--- src/rtl/serial_write_buffer.sv ---
// Parallel-in, serial-out transmit buffer: latches a word on start and shifts it out one bit per write_sig.
// Optional macro SERIAL_WRITE_LSB_FIRST_EN selects LSB-first ordering (default MSB-first).
module serial_write_buffer #(
    parameter int   BUF_SIZE   = 8,
    parameter logic IDLE_LEVEL = 1'b0
) (
    input  logic                sys_clk,
    input  logic                rst,
    input  logic                start,
    input  logic                write_sig,
    input  logic [BUF_SIZE-1:0] data_in,
    output logic                data_out,
    output logic                busy,
    output logic                done
);

    localparam int CW = $clog2(BUF_SIZE + 1);
    localparam logic [CW-1:0] LAST_BIT = CW'(BUF_SIZE - 1);

    typedef enum logic {
        IDLE  = 1'b0,
        SHIFT = 1'b1
    } state_t;

    state_t              state, state_n;
    logic [BUF_SIZE-1:0] shift_reg, shift_reg_n;
    logic [CW-1:0]       cnt, cnt_n;
    logic                data_out_n, busy_n, done_n;

    // NOTE: every next-value gets a default first so no path leaves it unassigned (no latches).
    always_comb begin
        state_n     = state;
        shift_reg_n = shift_reg;
        cnt_n       = cnt;
        data_out_n  = data_out;
        busy_n      = busy;
        done_n      = 1'b0;

        unique case (state)
            IDLE: begin
                // write_sig is ignored here, so a coincident strobe cannot shorten the first bit.
                if (start) begin
                    state_n     = SHIFT;
                    shift_reg_n = data_in;
                    cnt_n       = '0;
                    busy_n      = 1'b1;
`ifdef SERIAL_WRITE_LSB_FIRST_EN
                    data_out_n  = data_in[0];
`else
                    data_out_n  = data_in[BUF_SIZE-1];
`endif
                end
            end
            SHIFT: begin
                if (write_sig) begin
                    if (cnt == LAST_BIT) begin
                        state_n    = IDLE;
                        busy_n     = 1'b0;
                        done_n     = 1'b1;
                        data_out_n = IDLE_LEVEL;
                    end else begin
                        cnt_n       = cnt + 1'b1;
`ifdef SERIAL_WRITE_LSB_FIRST_EN
                        shift_reg_n = {1'b0, shift_reg[BUF_SIZE-1:1]};
                        data_out_n  = shift_reg[1];
`else
                        shift_reg_n = {shift_reg[BUF_SIZE-2:0], 1'b0};
                        data_out_n  = shift_reg[BUF_SIZE-2];
`endif
                    end
                end
            end
            default: state_n = IDLE;
        endcase
    end

    // NOTE: sequential state uses non-blocking assignments so all registers update together at the edge.
    always_ff @(posedge sys_clk or posedge rst) begin
        if (rst) begin
            state     <= IDLE;
            shift_reg <= '0;
            cnt       <= '0;
            data_out  <= IDLE_LEVEL;
            busy      <= 1'b0;
            done      <= 1'b0;
        end else begin
            state     <= state_n;
            shift_reg <= shift_reg_n;
            cnt       <= cnt_n;
            data_out  <= data_out_n;
            busy      <= busy_n;
            done      <= done_n;
        end
    end

endmodule

--- config.mk ---
export PLATFORM = ihp-sg13g2
export DESIGN_NAME = serial_write_buffer
export DESIGN_NICKNAME = d
export VERILOG_FILES = /design/src/rtl/serial_write_buffer.sv
export SDC_FILE = /design/constraint.sdc
export NUM_CORES = 1
export LEC_CHECK = 0
export ABC_AREA = 0
export BUFFER_PORTS_ARGS = -buffer_cell sg13g2_buf_2
export CELL_PAD_IN_SITES_DETAIL_PLACEMENT = 0
export CELL_PAD_IN_SITES_GLOBAL_PLACEMENT = 1
export CORE_AREA = 25 25 88 91
export DETAILED_ROUTE_END_ITERATION = 8
export DIE_AREA = 0 0 113 116
export PLACE_DENSITY = 0.67
export SLEW_MARGIN = 20
export SYNTH_ARGS = -nofsm -noshare
export SYNTH_HDL_FRONTEND = slang
export SYNTH_SLANG_ARGS = --single-unit
--- constraint.sdc ---
create_clock -name sys_clk -period 0.9 [get_ports sys_clk]
set_input_delay 0 -clock sys_clk [delete_from_list [all_inputs] [get_ports sys_clk]]
set_output_delay 0 -clock sys_clk [all_outputs]
set_load 0.005 [all_outputs]
== Word level (Yosys, flattened, before mapping) ==
Cells that the tools add are included.

* Add/subtract/negate cells: 1
* Mux-type cells: 23
* Bitwise logic cells: 1
* Reductions and logical operators: 3
* Eq/ne operators: 5

{| class="wikitable"
|+ Operators with widths
! kind !! number
|-
| $mux 7 || 3
|-
| $pmux 7 s2 || 1
|-
| $mux 1 || 12
|-
| $mux 4 || 3
|-
| $pmux 4 s2 || 1
|-
| $ne 2x2->1 const B || 3
|-
| $pmux 1 s2 || 3
|-
| $reduce_and 3->1 || 2
|-
| $add 4x1->4 const B || 1
|-
| $eq 4x3->1 const B || 1
|-
| $ne 2x1->1 const B || 1
|-
| $reduce_and 2->1 || 1
|-
| $not 1->1 || 1
|}

* Register bits after elaboration: 15
* Logic and storage cells: 39
* Output and inout bits: 3
* Bits of input ports: 12

== Depth between registers and ports, before layout ==
Gate-level depths: netlist (run 1).

* Depth in word-level cells: 4
* Gate-level depth with buffers: 4
* Gate-level depth less buffers: 4

== Worst setup path after synthesis (run 1) ==
Ideal clock, no wire load.

* Path type: flip-flop to flip-flop
* Start point: register state
* End point: register shift_reg[0]
* Period minus slack after synthesis: 0.807 ns
* Library setup time: 0.119 ns
* Path slack: 0.093 ns
* Buffers on the path: 0
* Arrival time: 0.688 ns
* Required time: 0.781 ns
* Cell stages (with the launch flop): 5
* Cells stage by stage: dfrbpq_1 -> nand2_2 -> nor2b_2 -> a21o_2 -> a21o_1

* Word-level cells in the longest chain between the ends: 3
* Elaborated cells between the ends (all ways): 6
* Those cells by class: eq/ne (3); mux (1); bitwise (1); reduce/logical (1)

{| class="wikitable"
|+ RTL lines
! what !! RTL line !! text
|-
| start, declared || 25 || <nowiki>state_t state, state_n;</nowiki>
|-
| start signal, assigned || 87 || <nowiki>state <= state_n;</nowiki>
|-
| $not 1->1 || - ||
|-
| $ne 2x2->1 (no line) || - ||
|-
| $reduce_and 3->1 (no line) || - ||
|-
| end signal, assigned || 88 || <nowiki>shift_reg <= shift_reg_n;</nowiki>
|-
| end, declared || 26 || <nowiki>logic [BUF_SIZE-1:0] shift_reg, shift_reg_n;</nowiki>
|}

Several ways; a longest one is shown, not always the timed one.
A chain may end at the register's enable or synchronous reset.

== Final worst setup path (run 1) ==
* Start point: register cnt[0]
* End point: register shift_reg[1]

* Word-level cells in the longest chain between the ends: 3

{| class="wikitable"
|+ RTL lines
! what !! RTL line !! text
|-
| start, declared || 27 || <nowiki>logic [CW-1:0] cnt, cnt_n;</nowiki>
|-
| start signal, assigned || 89 || <nowiki>cnt <= cnt_n;</nowiki>
|-
| $eq 4x3->1 || 56 || <nowiki>if (cnt == LAST_BIT) begin</nowiki>
|-
| $ne 2x2->1 (no line) || - ||
|-
| $reduce_and 3->1 (no line) || - ||
|}

No other way between the ends.

==> results of run 1 <==
metal layers:
metal	global-route usage (%)	share of wire, %	wire, µm	vias up
Metal1	-	-	-	327
Metal2	7.419	55	1326	256
Metal3	4.171	42	1007	11
Metal4	0	2.4	58	0
Metal5	0	0	0	-
Yosys cell counts:
master	count
a21o_1	3
a21o_2	1
a21oi_1	2
a22oi_1	6
and2_1	2
and3_1	1
buf_1	1
dfrbpq_1	15
inv_1	6
mux2_1	1
nand2_1	3
nand2_2	2
nand2b_1	2
nand2b_2	1
nand3_1	1
nand3b_1	1
nand4_1	3
nor2_1	5
nor2_2	1
nor2b_1	1
nor2b_2	2
nor3_1	1
o21ai_1	8
or2_1	6
or2_2	1
xnor2_1	1
power by group through the flow:
| stage | clock (mW) | sequential (mW) | combinational (mW) |
|---|---|---|---|
| finish | 0.265 | 1.36 | 0.625 |
| global route | 0.307 | 1.38 | 0.705 |
| CTS | 0.277 | 1.36 | 0.627 |
| detailed placement | 0 | 1.37 | 0.624 |
| global placement | 0 | 1.37 | 0.626 |
| floorplan | 0 | 1.35 | 0.441 |
through the flow:
stage	power [mW]	hold WS, ns	setup WS, ns	cells
CTS	2.262	0.01466	0.05822	102
global placement	1.993	0.2166	0.08577	96
finish	2.252	0.02691	0.06480	102
floorplan	1.792	0.1063	0.09338	77
detailed placement	1.996	0.2138	0.07554	96
global route	2.393	0.01552	0.003239	102
layout by cell type, fill, tap and decap left out:
cell type,netlist,routed
nand3b_1,1,1
or2_1,6,6
nor3_1,1,1
nand2_2,2,2
nand3_1,1,1
and2_1,2,2
mux2_1,1,1
or2_2,1,1
nand4_1,3,3
nand2_1,3,3
buf_8,0,1
buf_2,0,21
a22oi_1,6,6
a21o_1,3,3
a21oi_1,2,2
nor2b_1,1,1
o21ai_1,8,8
nand2b_1,2,2
dfrbpq_2,0,1
and3_1,1,1
nand2b_2,1,1
xnor2_1,1,1
nor2b_2,2,2
a21o_2,1,1
inv_1,6,7
nor2_1,5,4
buf_1,1,3
dfrbpq_1,15,14
nor2_2,1,2
worst min-delay path: cells and delay by family:
family	cells	cell delay, ns
simple gates	2	0.09
buf+inv	1	0.08
path summary, 6_finish.rpt:
kind	startpoint	end	slack, ns	depth (start not counted)
max	cnt[0]$_DFFE_PP0P_	shift_reg[1]$_DFFE_PP0P_	0.06	5
min	write_sig	data_out$_DFFE_PP0P_	0.03	3
max reg2reg	cnt[0]$_DFFE_PP0P_	shift_reg[1]$_DFFE_PP0P_	0.06	5
min reg2reg	cnt[3]$_DFFE_PP0P_	cnt[3]$_DFFE_PP0P_	0.29	2
max in group asynchronous	rst	shift_reg[4]$_DFFE_PP0P_	0.56	3
min in group asynchronous	rst	cnt[1]$_DFFE_PP0P_	0.21	2
logic make-up (layout without fill, tap and decap cells):
logic type / count (synthesis) / after routing
simple gates: 33 / 33
flops: 15 / 15
compound gates: 20 / 20
xor+xnor: 1 / 1
buf+inv: 7 / 32
mux: 1 / 1
cell type report:
type,instances,share of cell area [%]
Clock inverter,1,0.3460
Inverter,6,2.076
Multi-Input combinational cell,55,35.76
Clock buffer,5,2.884
Timing Repair Buffer,20,12.11
Sequential cell,15,46.83
what timing repair did:
item                                    in CTS  in global routing
endpoints found under the hold margin        0                  0
resized for setup                            0                  2
endpoints found under the setup margin       0                  2
==> impl_metrics.tcl, run 1 <==
set metrics [dict create \
    status "finished clean" \
    clock-skew-final_ns 0.006009 \
    synth_compound_area_share_pct 15.63 \
    maxSlewViolCount 0 \
    cts_buffers 5 \
    pwr-share-clk_pct 11.8 \
    crit_chain "nand2_2, o21ai_1, buf_2, o21ai_1, a22oi_1" \
    finalCritPeriodShare_pct 92.80 \
    min_path_type "in -> reg" \
    powerDensity_nw_per_um2 1431 \
    taps 0 \
    power_switching_uw 574.7 \
    path_class "reg -> reg" \
    die_h_um 116 \
    cts_setup_buffers 0 \
    clock.fmax_ghz 1.197 \
    hold_viol_final 0 \
    cts_buffer_depth 2 \
    rows 17 \
    synth_seq_area_share_pct 55.11 \
    syn_nets 89 \
    required_ns 0.95 \
    min_period_ns 0.8352 \
    wl_um 2393 \
    fillCellCount 263 \
    p_leak_nw 157.1 \
    firstDrtPassIters 4 \
    end_kind "flop" \
    clkLatencyLatePin_ns 0.18 \
    final_antenna_net_count 0 \
    ys_types 26 \
    place_area_um2 1517 \
    drt-vias-per-instance 5.824 \
    clk_pin_slew_ns 0.05 \
    cts_tree "done" \
    coreArea_um2 4010 \
    synthesis.area_um2 1334 \
    synthTopCellsByArea "dfrbpq_1 (55%), o21ai_1 (5.4%), a22oi_1 (4.9%)" \
    multi_input_comb_area_um2 562.5 \
    post-route-drc-count 0 \
    power.internal_mw 1.677 \
    ys_ff_latch 15 \
    syn_to_final_growth_pct 17.96 \
    switching_share_pct 25.52 \
    power_frac_comb_pct 27.8 \
    pin_count 15 \
    drv_fanout 0 \
    slew_headroom_pct 90.52 \
    grt_start_max_net_pins 9 \
    stdcell_area_um2 1573 \
    critPathMaxStageDelay_ns 0.22 \
    gp_congestion 0.4713 \
    die_area_um2 13110 \
    maxCapViolCount 0 \
    cts_num_sinks 15 \
    layout-drive-gt1-share_pct 31.37 \
    antenna_found_initial 0 \
    crit_buf_inv 1 \
    ys_warn_count 1 \
    synth_area_leader_cell "dfrbpq_1" \
    tns_ns 0 \
    post-route-util_pct 39.23 \
    htree_levels 2 \
    wl_per_cell_um 23.46 \
    grt_pass1_vias 633 \
    synth-xor-area-share_pct 1.089 \
    critPathSlowestCell "dfrbpq_1" \
    avgSynthCellArea_um2 17.32 \
    grt-ovfl-total 0 \
    synth_comb_area_leader "simple AND/OR/NAND/NOR gates" \
    vdd_drop_max_mv 7.716 \
    seqCellArea_um2 736.6 \
    dr_total_vias 594 \
    rsz0062_at_grt "no" \
    dieWidth_um 113 \
    port_buffers 14 \
    cpLargestDelayFamily "compound AO/OA/AOI/OAI gates" \
    drtIter0Drc 43 \
    arrival_ns 0.89 \
    seqPwrFrac_pct 60.5 \
    cts-root-buf "buf_2" \
    finalSetupViolCount 0 \
    crit_fanout 5 \
    cp_common_cell "o21ai_1" \
    yosys.area.top_type_share_pct 55.11 \
    synthMuxAreaShare_pct 1.361 \
    largest_reg_flops 7 \
    antenna_cells 0 \
    worst_pin_slew_ns 0.2377 \
    cts_hold_buf 0 \
    cp-start-kind "flop" \
    syn_inst 77 \
    grt_pass1_wl_um 3823 \
    initial_utilization_pct 33.26 \
    grt_use_total_pct 2.818 \
    place.detailed.hpwl_um 1873 \
    synthSimpleGateAreaFrac_pct 23.81 \
    finish.net_count 115 \
]
(Power assumes the default switching activity.)
==> inputs of run 2 (changes only) <==
--- a/config.mk
+++ b/config.mk
@@ -7,12 +7,10 @@
 export LEC_CHECK = 0
 export ABC_AREA = 0
 export BUFFER_PORTS_ARGS = -buffer_cell sg13g2_buf_2
-export CELL_PAD_IN_SITES_DETAIL_PLACEMENT = 0
-export CELL_PAD_IN_SITES_GLOBAL_PLACEMENT = 1
-export CORE_AREA = 25 25 88 91
+export CORE_MARGIN = 25
+export CORE_UTILIZATION = 30
 export DETAILED_ROUTE_END_ITERATION = 8
-export DIE_AREA = 0 0 113 116
-export PLACE_DENSITY = 0.67
+export PLACE_DENSITY = 0.5
 export SLEW_MARGIN = 20
 export SYNTH_ARGS = -nofsm -noshare
 export SYNTH_HDL_FRONTEND = slang
==> run 2 against run 1 <==
Net effect:
- hold slack improved by 0.0025 ns
- first-iteration DRC count is 51% lower
- sequential power about the same
- largest cell class unchanged
==> impl_metrics.tcl, run 2 (synthesized netlist as in run 1, its figures left out) <==
set metrics [dict create \
    grt_pass1_wl_um 4140 \
    crit_fanout 7 \
    clk_pin_slew_ns 0.05 \
    critPathSlowestCell "dfrbpq_2" \
    grt-ovfl-total 0 \
    maxSlewViolCount 0 \
    slew_headroom_pct 90.13 \
    arrival_ns 0.91 \
    drv_fanout 0 \
    finish.net_count 122 \
    crit_chain "nand2_2, nor2b_2, a21o_2, a21o_1" \
    seqPwrFrac_pct 58.7 \
    grt_pass1_vias 719 \
    end_kind "flop" \
    grt_start_max_net_pins 9 \
    switching_share_pct 25.77 \
    cts_num_sinks 15 \
    rows 17 \
    r2r_slack_ns 0.06 \
    rsz0062_at_grt "yes" \
    final_antenna_net_count 0 \
    drtIter0Drc 21 \
    clkLatencyLatePin_ns 0.19 \
    largest_reg_flops 7 \
    layout_common_cells "buf_2 (21), dfrbpq_1 (12), buf_1 (10)" \
    die_area_um2 13610 \
    dr_total_vias 646 \
    drt-vias-per-instance 5.927 \
    finalSetupViolCount 0 \
    status "finished clean" \
    taps 0 \
    port_buffers 14 \
    r2r_cells 4 \
    hold_path_depth 3 \
    path_class "reg -> reg" \
    cts_tree "done" \
    syn_to_final_growth_pct 21.77 \
    power.internal_mw 1.723 \
    die_h_um 116.7 \
    worstHoldStart "data_in[7]" \
    dieWidth_um 116.7 \
    antenna_cells 0 \
    vdd_drop_max_mv 8.215 \
    cp-start-kind "flop" \
    pwr-share-clk_pct 11.4 \
    layout-drive-gt1-share_pct 30.28 \
    worst_hold_slack_ns 0.02938 \
    p_leak_nw 167.8 \
    cts_buffer_depth 2 \
    mostFrequentLayoutCell "buf_2" \
    clock.fmax_ghz 1.194 \
    post-route-drc-count 0 \
    gp_congestion 0.4764 \
    cts_buffers 5 \
    maxCapViolCount 0 \
    min_period_ns 0.8373 \
    min_path_type "in -> reg" \
    cts-root-buf "buf_2" \
    power_switching_uw 598.0 \
    hold_viol_final 0 \
    cts_hold_buf 0 \
    coreArea_um2 4226 \
    antenna_found_initial 0 \
    required_ns 0.97 \
    firstDrtPassIters 4 \
    initial_utilization_pct 31.56 \
    powerDensity_nw_per_um2 1429 \
    power_frac_comb_pct 29.9 \
    clock-skew-final_ns 0.004506 \
    finalCritPeriodShare_pct 93.03 \
    pin_count 15 \
    power.total_mw 2.321 \
    critPathMaxStageDelay_ns 0.23 \
    worstSetupStartpoint "state$_DFF_PP0_" \
    hold_end "data_out$_DFFE_PP0P_" \
    wl_um 2529 \
    htree_levels 2 \
    fillCellCount 280 \
    worst_pin_slew_ns 0.2475 \
    rr_startpoint "state$_DFF_PP0_" \
    r2r_end "shift_reg[0]$_DFFE_PP0P_" \
    wl_per_cell_um 23.20 \
    place.detailed.hpwl_um 1967 \
    grt_use_total_pct 2.857 \
]
## run 2: stage by stage
stage	setup TNS (ns)	utilization (%)	cells	area (µm²)	setup WS, ns
finish	0	38.43	109	1624	0.06271
global route	-0.01238	38.43	109	1624	-0.006740
CTS	0	37.96	107	1604	0.01098
detailed placement	-0.04062	36.54	100	1544	-0.03322
global placement	0	36.54	100	1544	0.02365
floorplan	0	-	77	1334	0.09338
## run 2: worst max path at each step
stage,to,slack [ns]
3_5_place_dp,shift_reg[2]$_DFFE_PP0P_,-0.03
4_1_cts,shift_reg[0]$_DFFE_PP0P_,0.01
3_3_place_gp,shift_reg[5]$_DFFE_PP0P_,0.02
2_1_floorplan,shift_reg[0]$_DFFE_PP0P_,0.09
5_1_grt,shift_reg[2]$_DFFE_PP0P_,-0.007
6_report,shift_reg[0]$_DFFE_PP0P_,0.06
## run 2: worst max-delay path: cells and delay by family (launching register included)
family	cells	cell delay, ns
and+or+nand+nor	2	0.20
AOI/OAI and AO/OA	2	0.29
DFF	1	0.23
## run 2: repair_timing
| action | in CTS | in global routing |
|---|---|---|
| gates resized for setup | 0 | 3 |
| setup buffers | 1 | 2 |
| pin swaps | 1 | 2 |
| setup endpoints to repair | 5 | 7 |
## run 2: cell type report
type / instances / area, µm² / share of cell area [%]
clock buffers: 5 / 45.36 / 2.793
clock inverters: 1 / 5.443 / 0.3352
inverters: 6 / 32.66 / 2.011
multi-input cells: 55 / 558.8 / 34.41
flip-flops and latches: 15 / 740.3 / 45.59
repair buffers: 27 / 241.3 / 14.86
## run 2: layer usage
metal   wire (µm)  part of all wire, %  GRT usage (%)  vias up
Metal1          -                    -              -      341
Metal2       1155                   46          5.747      293
Metal3       1316                   52          5.646       12
Metal4         57                  2.3              0        0
Metal5          0                    0              0        -
## run 2: power groups by stage
stage / Sequential [mW] / Clock (mW) / Combinational [mW]
2_1_floorplan: 1.35 / 0 / 0.441
3_3_place_gp: 1.37 / 0 / 0.645
3_5_place_dp: 1.37 / 0 / 0.660
4_1_cts: 1.36 / 0.277 / 0.676
5_1_grt: 1.39 / 0.310 / 0.787
6_report: 1.36 / 0.264 / 0.694
==> inputs of run 3 (changes only) <==
--- a/config.mk
+++ b/config.mk
@@ -6,7 +6,7 @@
 export NUM_CORES = 1
 export LEC_CHECK = 0
 export ABC_AREA = 0
-export BUFFER_PORTS_ARGS = -buffer_cell sg13g2_buf_2
+export BUFFER_PORTS_ARGS = -buffer_cell sg13g2_buf_4
 export CORE_MARGIN = 25
 export CORE_UTILIZATION = 30
 export DETAILED_ROUTE_END_ITERATION = 8
==> run 3 against run 2 <==
Net effect:
- sequential power is essentially flat
- largest power group unchanged
- register-to-register slack about the same
- critical path type unchanged
- final area rose by 3.8%
- largest cell class unchanged
- first-iteration DRC count shrank 33%
- wire length is 1.6% higher
==> impl_metrics.tcl, run 3 (synthesized netlist as in run 1, its figures left out) <==
set metrics [dict create \
    worst_pin_slew_ns 0.2366 \
    hold_path_depth 3 \
    switching_share_pct 25.46 \
    post-route-util_pct 39.89 \
    clk_pin_slew_ns 0.05 \
    setup_slack_ns 0.05342 \
    grt_pass1_vias 673 \
    rows 17 \
    post-route-drc-count 0 \
    coreArea_um2 4226 \
    end_kind "flop" \
    min_period_ns 0.8466 \
    drt-metal2-wl_um 1232 \
    die_area_um2 13610 \
    tns_ns 0 \
    vdd_drop_max_mv 7.105 \
    grt-ovfl-total 0 \
    seqPwrFrac_pct 58.2 \
    crit_chain "nand2_2, buf_1, o21ai_1, xnor2_1, mux2_1" \
    cts_num_sinks 15 \
    place_area_um2 1613 \
    pin_count 15 \
    clock.fmax_ghz 1.181 \
    grt_pass1_wl_um 4168 \
    arrival_ns 0.91 \
    required_ns 0.96 \
    stdcell_count 107 \
    layout-drive-gt1-share_pct 30.84 \
    stdcell_area_um2 1686 \
    critPathSlowestCell "dfrbpq_1" \
    layout_common_cells "dfrbpq_1 (14), buf_4 (14), buf_2 (9)" \
    critPathMaxStageDelay_ns 0.22 \
    cts_hold_buf 0 \
    power_switching_uw 591.4 \
    rr_startpoint "cnt[1]$_DFFE_PP0P_" \
    wl_per_cell_um 24.02 \
    wl_um 2570 \
    crit_fanout 3 \
    min_path_type "in -> reg" \
    clkLatencyLatePin_ns 0.18 \
    finalCritPeriodShare_pct 94.06 \
    htree_levels 2 \
    maxSlewViolCount 0 \
    gp_congestion 0.4804 \
    cts_buffers 5 \
    antenna_found_initial 0 \
    grt_use_total_pct 2.835 \
    finish.net_count 120 \
    place.detailed.hpwl_um 2021 \
    p_leak_nw 165.9 \
    seqCellArea_um2 736.6 \
    wl_metal3_um 1274 \
    firstDrtPassIters 4 \
    hold_viol_final 0 \
    dr_total_vias 624 \
    rsz0062_at_grt "no" \
    grt_start_max_net_pins 9 \
    place_ws_ns 0.009056 \
    syn_to_final_growth_pct 26.39 \
    highest_layer "Metal4" \
    crit_buf_inv 1 \
    die_h_um 116.7 \
    power.internal_mw 1.731 \
    clock-skew-final_ns 0.006198 \
    r2r_slack_ns 0.05 \
    initial_utilization_pct 31.56 \
    drv_fanout 0 \
    worstHoldStart "data_in[6]" \
    port_buffers 14 \
    r2r_end "cnt[1]$_DFFE_PP0P_" \
    wl_metal4_um 63 \
    cts-root-buf "buf_2" \
    pwr-share-clk_pct 11.3 \
    status "finished clean" \
    r2r_cells 5 \
    cp-start-kind "flop" \
    final_antenna_net_count 0 \
    antenna_cells 0 \
    cts_tree "done" \
    drt-vias-per-instance 5.832 \
    dieWidth_um 116.7 \
    dp.cells 99 \
    power_frac_comb_pct 30.5 \
    cpLargestDelayFamily "flip-flops" \
    path_class "reg -> reg" \
    drtIter0Drc 14 \
    hold_end "shift_reg[6]$_DFFE_PP0P_" \
    taps 0 \
    multi_input_comb_area_um2 558.8 \
    finalSetupViolCount 0 \
    largest_reg_flops 7 \
    slew_headroom_pct 90.56 \
    maxCapViolCount 0 \
    fillCellCount 282 \
    powerDensity_nw_per_um2 1378 \
    cts_buffer_depth 2 \
]
-- run 3: worst min-delay path: cells and delay by family --
family / cells / cell delay, ns
buf+inv: 1 / 0.06
simple gates: 2 / 0.11
-- run 3: worst max-delay path by stage --
| stage | start | to | slack [ns] | cells past startpoint |
|---|---|---|---|---|
| 3_5_place_dp | cnt[3]$_DFFE_PP0P_ | shift_reg[2]$_DFFE_PP0P_ | 0.009 | 4 |
| 6_report | cnt[1]$_DFFE_PP0P_ | cnt[1]$_DFFE_PP0P_ | 0.05 | 5 |
| 3_3_place_gp | cnt[3]$_DFFE_PP0P_ | shift_reg[2]$_DFFE_PP0P_ | 0.01 | 4 |
| 4_1_cts | state$_DFF_PP0_ | shift_reg[2]$_DFFE_PP0P_ | 0.02 | 5 |
| 2_1_floorplan | state$_DFF_PP0_ | shift_reg[0]$_DFFE_PP0P_ | 0.09 | 4 |
| 5_1_grt | cnt[3]$_DFFE_PP0P_ | shift_reg[1]$_DFFE_PP0P_ | 0.003 | 5 |
-- run 3: what timing repair did --
action	4_1_cts	5_1_grt
setup endpoints to repair	1	6
resized for setup	0	2
pin swaps	1	2
hold endpoints to repair	0	0
setup buffers	1	1
-- run 3: power by group through the flow --
| stage | clock (mW) | combinational [mW] | sequential [mW] |
|---|---|---|---|
| 2_1_floorplan | 0 | 0.441 | 1.35 |
| 3_3_place_gp | 0 | 0.680 | 1.36 |
| 3_5_place_dp | 0 | 0.687 | 1.37 |
| 4_1_cts | 0.273 | 0.708 | 1.35 |
| 5_1_grt | 0.303 | 0.808 | 1.37 |
| 6_report | 0.262 | 0.708 | 1.35 |
-- run 3: per-layer routing --
| metal | vias up | GRT usage [%] |
|---|---|---|
| Metal1 | 338 | - |
| Metal2 | 274 | 6.457 |
| Metal3 | 12 | 5.025 |
| Metal4 | 0 | 0 |
| Metal5 | - | 0 |
-- run 3: layout make-up --
class | instances | share of cell area (%)
clock buffer | 5 | 2.691
clock inverter | 1 | 0.3229
inverter | 6 | 1.938
multi-input combinational | 55 | 33.15
sequential | 15 | 43.70
timing repair buffer | 25 | 18.19
-- run 3: per-stage QoR --
step                      power, mW  hold slack (ns)
after floorplan               1.792           0.1063
after detailed placement      2.053           0.2151
after CTS                     2.333          0.01170
final                         2.323          0.02163
after global routing          2.482          0.02109
after global placement        2.042           0.2159
